<file path="config.mk">
export PLATFORM = asap7
export DESIGN_NAME = mips_bus_master
export DESIGN_NICKNAME = d
export VERILOG_FILES = /design/src/rtl/mips_bus_pkg.sv /design/src/rtl/mips_bus_master_lane_align.sv /design/src/rtl/mips_bus_master.sv
export SDC_FILE = /design/constraint.sdc
export NUM_CORES = 1
export LEC_CHECK = 0
export CAP_MARGIN = 10
export CORE_MARGIN = 1.5
export CORE_UTILIZATION = 35
export CORNER = TC
export CTS_CLUSTER_DIAMETER = 5
export DETAILED_ROUTE_END_ITERATION = 10
export DONT_BUFFER_PORTS = 1
export HOLD_SLACK_MARGIN = 5.0
export PLACE_DENSITY_LB_ADDON = 0.05
export RECOVER_POWER = 100
export SYNTH_ARGS = -nofsm -noshare
export SYNTH_HDL_FRONTEND = slang
export SYNTH_SLANG_ARGS = --single-unit
</file>
<file path="constraint.sdc">
# times in ps, capacitances in fF
create_clock -name i_clk -period 260 [get_ports i_clk]
set_input_delay 13 -clock i_clk [delete_from_list [all_inputs] [get_ports i_clk]]
set_output_delay 13 -clock i_clk [all_outputs]
set_load 3 [all_outputs]
</file>
<file path="src/rtl/mips_bus_pkg.sv">
// mips_bus_pkg: shared types for the MIPS bus master.
//   size_t     - access size encoding used by the core request port
//   state_t    - bus master FSM states
//   req_t      - latched core request
//   misaligned - true when an access crosses its natural alignment
package mips_bus_pkg;

  typedef enum logic [1:0] {
    SIZE_BYTE = 2'b00,
    SIZE_HALF = 2'b01,
    SIZE_WORD = 2'b10
  } size_t;

  typedef enum logic [1:0] {
    ST_IDLE,
    ST_BUS,
    ST_RESP,
    ST_ERR
  } state_t;

  typedef struct packed {
    logic        write;
    logic [31:0] addr;
    logic [1:0]  size;
    logic        sgn;
    logic [31:0] wdata;
  } req_t;

  // The unused encoding 2'b11 is treated as a word everywhere.
  function automatic logic misaligned(input logic [1:0] size, input logic [1:0] off);
    case (size)
      SIZE_BYTE: misaligned = 1'b0;
      SIZE_HALF: misaligned = off[0];
      default:   misaligned = (off != 2'b00);
    endcase
  endfunction

endpackage

</file>
<file path="src/rtl/mips_bus_master_lane_align.sv">
// mips_bus_lane_align: combinational little-endian byte-lane steering.
//   i_off    - address bits [1:0]
//   i_size   - SIZE_BYTE/SIZE_HALF/SIZE_WORD
//   i_signed - sign-extend sub-word loads
//   i_wdata  - right-justified store data
//   i_rdata  - raw bus read word
//   o_be     - byte enables
//   o_wdata  - store data moved onto its lanes, other lanes zero
//   o_rdata  - load data right-justified and extended
module mips_bus_lane_align
  import mips_bus_pkg::*;
(
  input  logic [1:0]  i_off,
  input  logic [1:0]  i_size,
  input  logic        i_signed,
  input  logic [31:0] i_wdata,
  input  logic [31:0] i_rdata,
  output logic [3:0]  o_be,
  output logic [31:0] o_wdata,
  output logic [31:0] o_rdata
);

  logic [4:0]  w_sh;
  logic [31:0] w_rd_sh;

  assign w_sh    = {i_off, 3'b000};
  assign w_rd_sh = i_rdata >> w_sh;

  always_comb begin
    o_be    = 4'b1111;
    o_wdata = i_wdata;
    o_rdata = w_rd_sh;
    case (i_size)
      SIZE_BYTE: begin
        o_be    = 4'b0001 << i_off;
        o_wdata = {24'h0, i_wdata[7:0]} << w_sh;
        o_rdata = {{24{i_signed & w_rd_sh[7]}}, w_rd_sh[7:0]};
      end
      SIZE_HALF: begin
        o_be    = 4'b0011 << i_off;
        o_wdata = {16'h0, i_wdata[15:0]} << w_sh;
        o_rdata = {{16{i_signed & w_rd_sh[15]}}, w_rd_sh[15:0]};
      end
      default: ;
    endcase
  end

endmodule

</file>
<file path="src/rtl/mips_bus_master.sv">
// mips_bus_master: turns one core load/store/fetch into one Avalon-style
// bus transaction and returns a one-cycle response or error pulse.
//   i_clk, i_reset          - clock, synchronous active-high reset
//   i_req .. i_req_wdata    - core request, sampled only while o_busy=0
//   o_busy                  - transaction in flight
//   o_resp_valid/o_resp_rdata - completion pulse, extended load data (held)
//   o_err_misaligned/o_err_timeout - one-cycle error pulses
//   o_address .. o_writedata, i_waitrequest, i_readdata - bus master side
module mips_bus_master
  import mips_bus_pkg::*;
#(
  parameter int TIMEOUT_CYCLES = 64,
  parameter int CNT_W          = 8
) (
  input  logic        i_clk,
  input  logic        i_reset,
  input  logic        i_req,
  input  logic        i_req_write,
  input  logic [31:0] i_req_addr,
  input  logic [1:0]  i_req_size,
  input  logic        i_req_signed,
  input  logic [31:0] i_req_wdata,
  output logic        o_busy,
  output logic        o_resp_valid,
  output logic [31:0] o_resp_rdata,
  output logic        o_err_misaligned,
  output logic        o_err_timeout,
  output logic [31:0] o_address,
  output logic        o_read,
  output logic        o_write,
  output logic [3:0]  o_byteenable,
  output logic [31:0] o_writedata,
  input  logic        i_waitrequest,
  input  logic [31:0] i_readdata
);

  localparam logic [CNT_W-1:0] LP_TO = CNT_W'(TIMEOUT_CYCLES);

  state_t            r_state, w_state_nxt;
  req_t              r_req;
  logic [CNT_W-1:0]  r_cnt;
  logic              r_err_to;
  logic [31:0]       r_resp_rdata;
  logic              w_misal;
  logic [3:0]        w_be;
  logic [31:0]       w_wdata;
  logic [31:0]       w_rdata_ext;

  assign w_misal = misaligned(i_req_size, i_req_addr[1:0]);

  // Steering works off the latched request so the bus stays stable
  // for the whole stall.
  mips_bus_lane_align u_align (
    .i_off    (r_req.addr[1:0]),
    .i_size   (r_req.size),
    .i_signed (r_req.sgn),
    .i_wdata  (r_req.wdata),
    .i_rdata  (i_readdata),
    .o_be     (w_be),
    .o_wdata  (w_wdata),
    .o_rdata  (w_rdata_ext)
  );

  always_comb begin
    w_state_nxt = r_state;
    case (r_state)
      ST_IDLE: if (i_req) w_state_nxt = w_misal ? ST_ERR : ST_BUS;
      // Completion wins over timeout when both happen in one cycle.
      ST_BUS: begin
        if (!i_waitrequest)     w_state_nxt = ST_RESP;
        else if (r_cnt == LP_TO) w_state_nxt = ST_ERR;
      end
      default: w_state_nxt = ST_IDLE;
    endcase
  end

  always_ff @(posedge i_clk) begin
    if (i_reset) begin
      r_state      <= ST_IDLE;
      r_req        <= '0;
      r_cnt        <= '0;
      r_err_to     <= 1'b0;
      r_resp_rdata <= '0;
    end else begin
      r_state <= w_state_nxt;
      case (r_state)
        ST_IDLE: begin
          r_cnt <= '0;
          if (i_req) begin
            r_err_to <= 1'b0;
            if (!w_misal) begin
              r_req.write <= i_req_write;
              r_req.addr  <= i_req_addr;
              r_req.size  <= i_req_size;
              r_req.sgn   <= i_req_signed;
              r_req.wdata <= i_req_wdata;
            end
          end
        end
        ST_BUS: begin
          if (i_waitrequest) begin
            r_cnt    <= r_cnt + 1'b1;
            r_err_to <= (r_cnt == LP_TO);
          end else if (!r_req.write) begin
            r_resp_rdata <= w_rdata_ext;
          end
        end
        default: ;
      endcase
    end
  end

  assign o_busy           = (r_state != ST_IDLE);
  assign o_resp_valid     = (r_state == ST_RESP);
  assign o_resp_rdata     = r_resp_rdata;
  assign o_err_misaligned = (r_state == ST_ERR) && !r_err_to;
  assign o_err_timeout    = (r_state == ST_ERR) &&  r_err_to;
  assign o_address        = {r_req.addr[31:2], 2'b00};
  assign o_read           = (r_state == ST_BUS) && !r_req.write;
  assign o_write          = (r_state == ST_BUS) &&  r_req.write;
  assign o_byteenable     = (r_state == ST_BUS) ? w_be : 4'h0;
  assign o_writedata      = ((r_state == ST_BUS) && r_req.write) ? w_wdata : 32'h0;

endmodule

</file>
**Yosys cells after proc, flatten, opt, wreduce, memory -nomap -nowiden**

Cells that the tools add are included.
W data, S select, Z words.

- Register bits: 111
- Bits of input ports: 104
- Word-level logic and storage cells: 62

- Add/sub/neg operators: 1
- Equality and inequality tests: 9
- Shift operators: 5
- Muxes and demuxes: 16
- Bitwise gates (word level): 5
- Reduce and logical (&&, ||, !) cells: 17

Operators by type and width:

| operator | count |
|---|---|
| $pmux W32 S2 | 2 |
| $mux W32 | 1 |
| $shl A16 B5 Y32 | 1 |
| $shl A8 B5 Y32 | 1 |
| $shr A32 B5 Y32 | 1 |
| $pmux W8 S2 | 1 |
| $reduce_and A3 Y1 | 3 |
| $add A8 B1 Y8 const B | 1 |
| $eq A8 B7 Y1 const B | 1 |
| $mux W2 | 4 |
| $mux W8 | 1 |
| $pmux W4 S2 | 1 |
| $eq A2 B1 Y1 const B | 3 |
| $logic_not A2 Y1 | 3 |
| $reduce_bool A2 Y1 | 3 |
| $eq A2 B2 Y1 const B | 2 |
| $logic_and A1 B1 Y1 | 4 |
| $mux W4 | 1 |
| $ne A2 B2 Y1 const B | 2 |
| $pmux W1 S2 | 2 |
| $pmux W2 S2 | 1 |
| $reduce_and A2 Y1 | 2 |
| $shl A1 B2 Y4 const A | 1 |
| $shl A2 B2 Y4 const A | 1 |
| 5 further kinds | 10 |

**Depth between registers and ports, before layout**

Gate-level depths: netlist (run 1).

- Depth in word-level cells: 5
- Mapped depth: 8
- Mapped depth without buffers: 5

**Cells and area by module**

From an unflattened synthesis (run 1), not the netlist that was laid out.

- Cells, all modules: 791
- Area total of the unflattened synthesis: 94.099 µm²

Modules (own cells, without submodules):

| module | times used | cells each | area each (µm²) | seq. area each (µm²) |
|---|---|---|---|---|
| mips_bus_master | 1 | 592 | 73.556 | 32.368 |
| mips_bus_lane_align | 1 | 199 | 20.543 | 0.000 |

**Worst setup path after synthesis (run 1)**

Ideal clock, no wire load.

- Kind: flip-flop to flip-flop
- Start: register r_req[36] (netlist name)
- End: register r_resp_rdata[21], in the netlist o_resp_rdata[21]
- Library setup time: 6.8 ps
- Data arrival time: 243.3 ps
- Path slack: 10.0 ps
- Cell stages (with the launch flop): 7
- Buffers on the path: 1
- Clock period less this slack: 250.0 ps
- Cell sequence: DFFHQNx1 INVx2 AO21x1 AO221x1 OA211x2 BUFx6f OA211x2

- Word-level cells in the longest chain between the ends: 3

RTL lines:

| element | line | source |
|---|---|---|
| start: declaration | mips_bus_master.sv:40 | `req_t r_req;` |
| $shr A32 B5 Y32 (*) | mips_bus_master_lane_align.sv:27 | `assign w_rd_sh = i_rdata >> w_sh;` |
| $and A1 B1 Y1, on equally long branches | mips_bus_master_lane_align.sv:42, mips_bus_master_lane_align.sv:37 |  |
| $pmux W32 S2 (*) | mips_bus_master_lane_align.sv:33 | `case (i_size)` |
| end signal: assignment | mips_bus_master.sv:105 | `r_resp_rdata <= w_rdata_ext;` |
| end: declaration | mips_bus_master.sv:43 | `logic [31:0] r_resp_rdata;` |

Every way passes the cells marked *; elsewhere a longest branch is shown, timed or not.
A chain may end at the register's enable or synchronous reset.

**Worst setup path after layout (run 1)**

- Start: register r_req[35] (netlist name)
- End: output o_writedata[10]

- Word-level cells in the longest chain between the ends: 3

RTL lines:

| element | line | source |
|---|---|---|
| $shl A16 B5 Y32 / $shl A8 B5 Y32 (equally long branches) | mips_bus_master_lane_align.sv:41, mips_bus_master_lane_align.sv:36 |  |
| $pmux W32 S2 (*) | mips_bus_master_lane_align.sv:33 |  |
| $mux W32 (*) | mips_bus_master.sv:122 | `assign o_writedata = ((r_state == ST_BUS) && r_req.write) ? w_wdata : 32'h0;` |
| end: declaration | mips_bus_master.sv:32 | `output logic [31:0] o_writedata,` |

Marked as above.

==> qor.txt, run 1 <==
WP data arrival: 290 ps
mapped cell area: 89.2 sq um
total grt overflow: 0
CTS Buf Count: 9
CP endpoint kind: output port
Slew @ Worst Pin: 113 ps
Slew HR: 0.646
Mapped Avg Cell Area: 0.121 sq um
HPWL after detailed placement: 1880 um
peak supply drop: 2.88 mV
number of global-route vias before repair: 6908
number of max-cap violations: 0
Final Cycle Share: 1.17
Die X: 19.0 um
WL per Instance: 2.52 um
Nets: 1186
Placement Setup Slack: -7.46 ps
worst hold path type: in -> reg
CP Max Fanout: 8
filler-free cell count of the finished design: 1203
Routed WL: 3040 um
RePlAce Congestion: 0.550
Total GRT Usage: 0.0876
Setup-failing EPs final: 132
worst skew pair latency: 70 ps
total power: 1310 uW
DR vias: 8271
Starting Density: 0.357
fmax: 3300 MHz
clk_skew: 4.83 ps
CTS clock-pin slew for the worst setup and hold paths: 35 ps
Yosys Warn Count: 1
Distinct cells, synth: 29
Routed Antenna Nets: 0
Die Area: 360 sq um
power per cell area: 10400 mW/mm^2
first-pass GRT wire length: 3990 um
IO buf count: 0
P&R area growth vs syn: 41.4%
max-slew violation count: 0
clock sinks: 111
WHS: 7.34 ps
status: complete, but fails checks
Core Region: 249 sq um
Req. time, crit path: 247 ps
die height: 19.0 um
Leakage Power: 0.121 uW
H-tree depth: 3
# DRC: 0
post-synthesis sequential area ratio: 0.363
failing checks: setup timing
Crit Path Class: reg -> out
filler instances: 1248
Worst Slack Setup Final: -43.0 ps
pin count of the biggest net entering global routing: 42
DR iter-0 viols: 161
post-synthesis register bit count: 111
final-report hold violation count: 0
DRT Pass-1 Iters: 4
min Tclk post-route: 303 ps
Root Driver: BUFx4
Fin Setup TNS: -2180 ps
Row Count: 58
Mapped Cells: 738
CTS tree: built
CP Launch Type: register
share of cells above drive strength 1: 0.610
via/cell ratio: 6.88
# diodes: 0
cell total after placement: 807
CTS Buffer Depth: 2
unrepaired setup endpoints after global routing: yes
num ports: 210
## registers in the layout, indices dropped and copies added (netlist names)
signal,count
r_req,38
o_resp_rdata,32
o_address,30
r_cnt,8
r_state,2
r_err_to,1
## critical path: stages, from the launching register on
cell and delay [ps]:
DFFHQNx2 69, INVx3 10, OR3x2 53, OAI22x1 29
AND3x1 28, OA21x2 29
## what timing repair did
action,CTS,global route
endpoints found under the setup margin,60,103
gates resized for setup,38,92
pin swaps,23,38
endpoints found under the hold margin,110,89
cloned,5,15
setup buffers,9,16
hold buffers,169,167
## power breakdown
| part | internal [uW] | leakage [uW] | switching, uW | total, uW |
|---|---|---|---|---|
| combinational | 235 | 0.0944 | 208 | 443 |
| sequential | 557 | 0.0249 | 34.9 | 592 |
| clock | 82.4 | 0.00204 | 197 | 280 |
| total | 874 | 0.121 | 441 | 1310 |
## path summary, 6_finish.rpt
check	start	endpoint	slack (ps)	cells past startpoint
setup / recovery	r_req[35]	o_writedata[10]	-43	5
hold / removal	i_readdata[19]	o_resp_rdata[11]	7	5
setup reg to reg	r_req[35]	o_resp_rdata[30]	-26	8
hold reg to reg	o_resp_rdata[11]	o_resp_rdata[11]	62	1
## routing by layer
| metal | track usage | vias up | routed length (um) |
|---|---|---|---|
| M7 | 0 | - | 0 |
| M6 | 0 | 0 | 0 |
| M5 | 0.0329 | 0 | 136 |
| M4 | 0.0378 | 121 | 294 |
| M3 | 0.174 | 565 | 1480 |
| M2 | 0.183 | 4408 | 1120 |
| M1 | - | 3177 | - |
## area by class of cell
class | instances | area (sq um) | share of cell area
Sequential cell | 111 | 32.4 | 0.257
Timing Repair Buffer | 414 | 35.1 | 0.278
Inverter | 96 | 4.48 | 0.0355
Tap cell | 116 | 3.38 | 0.0268
Clock inverter | 7 | 1.36 | 0.0108
Multi-Input combinational cell | 448 | 48.4 | 0.384
Clock buffer | 9 | 0.919 | 0.00728
Tie cell | 2 | 0.0875 | 0.000694
## cell families (layout without fill, tap and decap cells)
family	count (synthesis)	after routing	share of synthesized area
flip-flops	111	111	0.363
other	1	2	0.000491
AO/OA/AOI/OAI	250	251	0.315
AND/OR/NAND/NOR	192	195	0.191
buffers and inverters	182	526	0.127
XOR/XNOR	2	2	0.00360
## stage by stage
step	instance area, sq um	util
2_1_floorplan	89.2	-
3_3_place_gp	89.6	0.359
3_5_place_dp	89.6	0.359
4_1_cts	107	0.429
5_1_grt	126	0.505
6_report	126	0.505
## synthesized netlist by cell type
master | number | area share
NAND2x2 | 2 | 0.0033
NOR2x1 | 22 | 0.022
OR3x1 | 15 | 0.015
AOI221x1 | 8 | 0.018
OAI21x1 | 2 | 0.0026
AOI21x1 | 5 | 0.0065
BUFx2 | 68 | 0.056
AO22x1 | 17 | 0.025
OR4x1 | 4 | 0.0046
INVx3 | 2 | 0.0016
OR2x2 | 8 | 0.0078
NAND2x1 | 83 | 0.081
AND3x1 | 18 | 0.018
AND2x2 | 38 | 0.037
INVx1 | 92 | 0.045
OAI22x1 | 8 | 0.013
INVx2 | 2 | 0.0013
OA211x2 | 95 | 0.12
AO221x1 | 9 | 0.015
AO211x2 | 1 | 0.0026
TIELOx1 | 1 | 0.00049
AND4x1 | 1 | 0.0011
BUFx6f | 9 | 0.015
DFFHQNx1 | 111 | 0.36
BUFx3 | 9 | 0.0088
AO21x1 | 76 | 0.075
XOR2x2 | 2 | 0.0036
OA21x2 | 29 | 0.033
AND5x1 | 1 | 0.0013
## cell usage in the layout (no fill, tap or decap), drive strengths merged
cell	instances
BUF	423
DFFHQN	111
INV	100
OA211	96
NAND2	88
AO21	76
AND2	38
OA21	29
NOR2	22
AND3	18
AO22	17
OR3	15
AO221	9
OAI22	8
OR2	8
AOI221	8
AOI21	5
OR4	4
CKINVDC	3
XOR2	2
OAI21	2
TIELO	2
AO211	1
AND4	1
AND5	1
Power figures use the tool's default switching activity.
==> inputs of run 2 (changes only) <==
Settings changed: CAP_MARGIN 10 to default, CELL_PAD_IN_SITES_DETAIL_PLACEMENT from default to 1, CELL_PAD_IN_SITES_GLOBAL_PLACEMENT from default to 1.
==> qor.txt, run 2 (same netlist as run 1, synthesis figures left out) <==
Worst Path Buf+Inv: 1 (unchanged)
filler instances: 1778 (+42%)
failing checks: setup timing
CP Launch Type: register
worst hold path type: in -> reg
# diodes: 0 (unchanged)
via/cell ratio: 7.07 (+2.8%)
first-pass GRT wire length: 4220 um (+5.8%)
WL per Instance: 2.75 um (+9.2%)
worst skew pair latency: 71 ps (about the same)
CTS clock-pin slew for the worst setup and hold paths: 35 ps (about the same)
Worst Slack Setup Final: -41.3 ps (+1.71 ps)
most frequent cells in the layout: BUFx2 (340), DFFHQNx1 (110), OA211x2 (96)
register area: 32.4 sq um (about the same)
CTS tree: built
Starting Density: 0.357 (unchanged)
Crit Path Class: reg -> out
CP Max Fanout: 8 (unchanged)
Core Region: 249 sq um (unchanged)
clk_skew: 5.97 ps (+1.14 ps)
Critical Path Max Stage Delay: 65 ps (-4 ps)
RePlAce Congestion: 0.553 (+0.47%)
CP max stage cell: DFFHQNx1
CP Cell Sequence: INVx2 > OR3x2 > OAI22x1 > AND3x1 > OA21x2
peak supply drop: 4.10 mV (+43%)
share of cells above drive strength 1: 0.596 (-0.0140)
H-tree depth: 3 (unchanged)
CP delay by family, top: simple AND/OR/NAND/NOR gates
final-report hold violation count: 0 (unchanged)
Leakage Power: 0.118 uW (-2.8%)
status: complete, but fails checks
number of global-route vias before repair: 7276 (+5.3%)
commonest non-fill, non-tap cell in the layout: BUFx2
DRT Pass-1 Iters: 4 (unchanged)
unrepaired setup endpoints after global routing: yes
DR vias: 8450 (+2.2%)
CTS Buf Count: 9 (unchanged)
IO buf count: 0 (unchanged)
clock sinks: 111 (unchanged)
CP endpoint kind: output port
Row Count: 58 (unchanged)
Nets: 1178 (-0.67%)
DR iter-0 viols: 161 (unchanged)
die height: 19.0 um (unchanged)
HPWL after detailed placement: 1900 um (+1.4%)
fin area: 124 sq um (-2.1%)
num ports: 210 (unchanged)
CTS Buffer Depth: 2 (unchanged)
pin count of the biggest net entering global routing: 76 (+81%)
WHS: 6.26 ps (-1.08 ps)
P&R area growth vs syn: 38.5%
Routed Antenna Nets: 0 (unchanged)
Root Driver: BUFx4
Die X: 19.0 um (unchanged)
Biggest register: r_req
Slew @ Worst Pin: 87.5 ps (-25.9 ps)
fmax: 3320 MHz (+0.57%)
WP data arrival: 288 ps (-2 ps)
Req. time, crit path: 247 ps (about the same)
Post-DP Area: 89.0 sq um (-0.62%)
min Tclk post-route: 301 ps (-1.71 ps)
Largest register FFs: 38 (unchanged)
Die Area: 360 sq um (unchanged)
number of max-cap violations: 0 (unchanged)
Slew HR: 0.727 (+0.0811)
# DRC: 0 (unchanged)
power per cell area: 10600 mW/mm^2 (+1.3%)
max-slew violation count: 0 (unchanged)
Total GRT Usage: 0.0929 (+0.00531)
total grt overflow: 0 (unchanged)
Routed WL: 3290 um (+8.4%)
Setup-failing EPs final: 78 (-41%)
Multi-input gate area: 47.9 sq um (-1.2%)
Final Cycle Share: 1.16 (-0.00657)
## run 2: changes by cell type in the layout (fill, tap and decap cells not counted), moves of 3 or more
cell / delta
NAND2x2: -20
NAND2x1: +19
BUFx6f: -7
AND2x2: -6
AND2x4: +6
BUFx12f: -5
BUFx3: +4
INVx2: +4
NOR2x1: -3
NOR2x2: +3
## run 2: timing repair
action / in CTS / in global routing
hold buffers: 171 / 163
endpoints found under the hold margin: 110 / 85
endpoints found under the setup margin: 64 / 89
pin swaps: 26 / 20
setup buffers: 21 / 10
cloned: 9 / 6
gates resized for setup: 70 / 40
## run 2: cell type report
class	instances	share of cell area
multi-input combinational	447	0.387
timing repair buffer	407	0.272
sequential	111	0.262
inverter	96	0.0361
tap	116	0.0274
clock buffer	9	0.00744
clock inverter	7	0.00637
tie	2	0.000708
## run 2: report_power, final
group,internal [uW],switching (uW)
sequential,557,33.1
combinational,225,206
clock,82.6,201
## run 2: path summary, 6_finish.rpt
check | cells after the start | startpoint | end | slack (ps)
max | 5 | r_req[34] | o_writedata[10] | -41
min | 5 | i_readdata[19] | o_resp_rdata[11] | 6
max reg2reg | 6 | r_req[36] | o_resp_rdata[25] | -15
min reg2reg | 1 | o_resp_rdata[11] | o_resp_rdata[11] | 62
## run 2: through the flow
stage	worst slack, ps	TNS (ps)	instances	total power (uW)	util
2_1_floorplan	9.96	0	739	872	-
3_3_place_gp	-4.19	-87.9	802	891	0.357
3_5_place_dp	-11.6	-202	802	893	0.357
4_1_cts	-46.7	-1353	1019	1240	0.437
5_1_grt	-51.8	-2263	1195	1340	0.495
6_report	-41.3	-1415	1195	1310	0.495
## run 2: worst min-delay path: stages
cell and delay, ps:
BUFx2 16, BUFx2 19, AO22x1 22, NAND2x1 11, AOI221x1 13
## run 2: metal layers
layer | GRT usage | up-vias | wire (um)
M1 | - | 3160 | -
M2 | 0.195 | 4611 | 1210
M3 | 0.183 | 522 | 1610
M4 | 0.0421 | 157 | 297
M5 | 0.0337 | 0 | 175
M6 | 0 | 0 | 0
M7 | 0 | - | 0
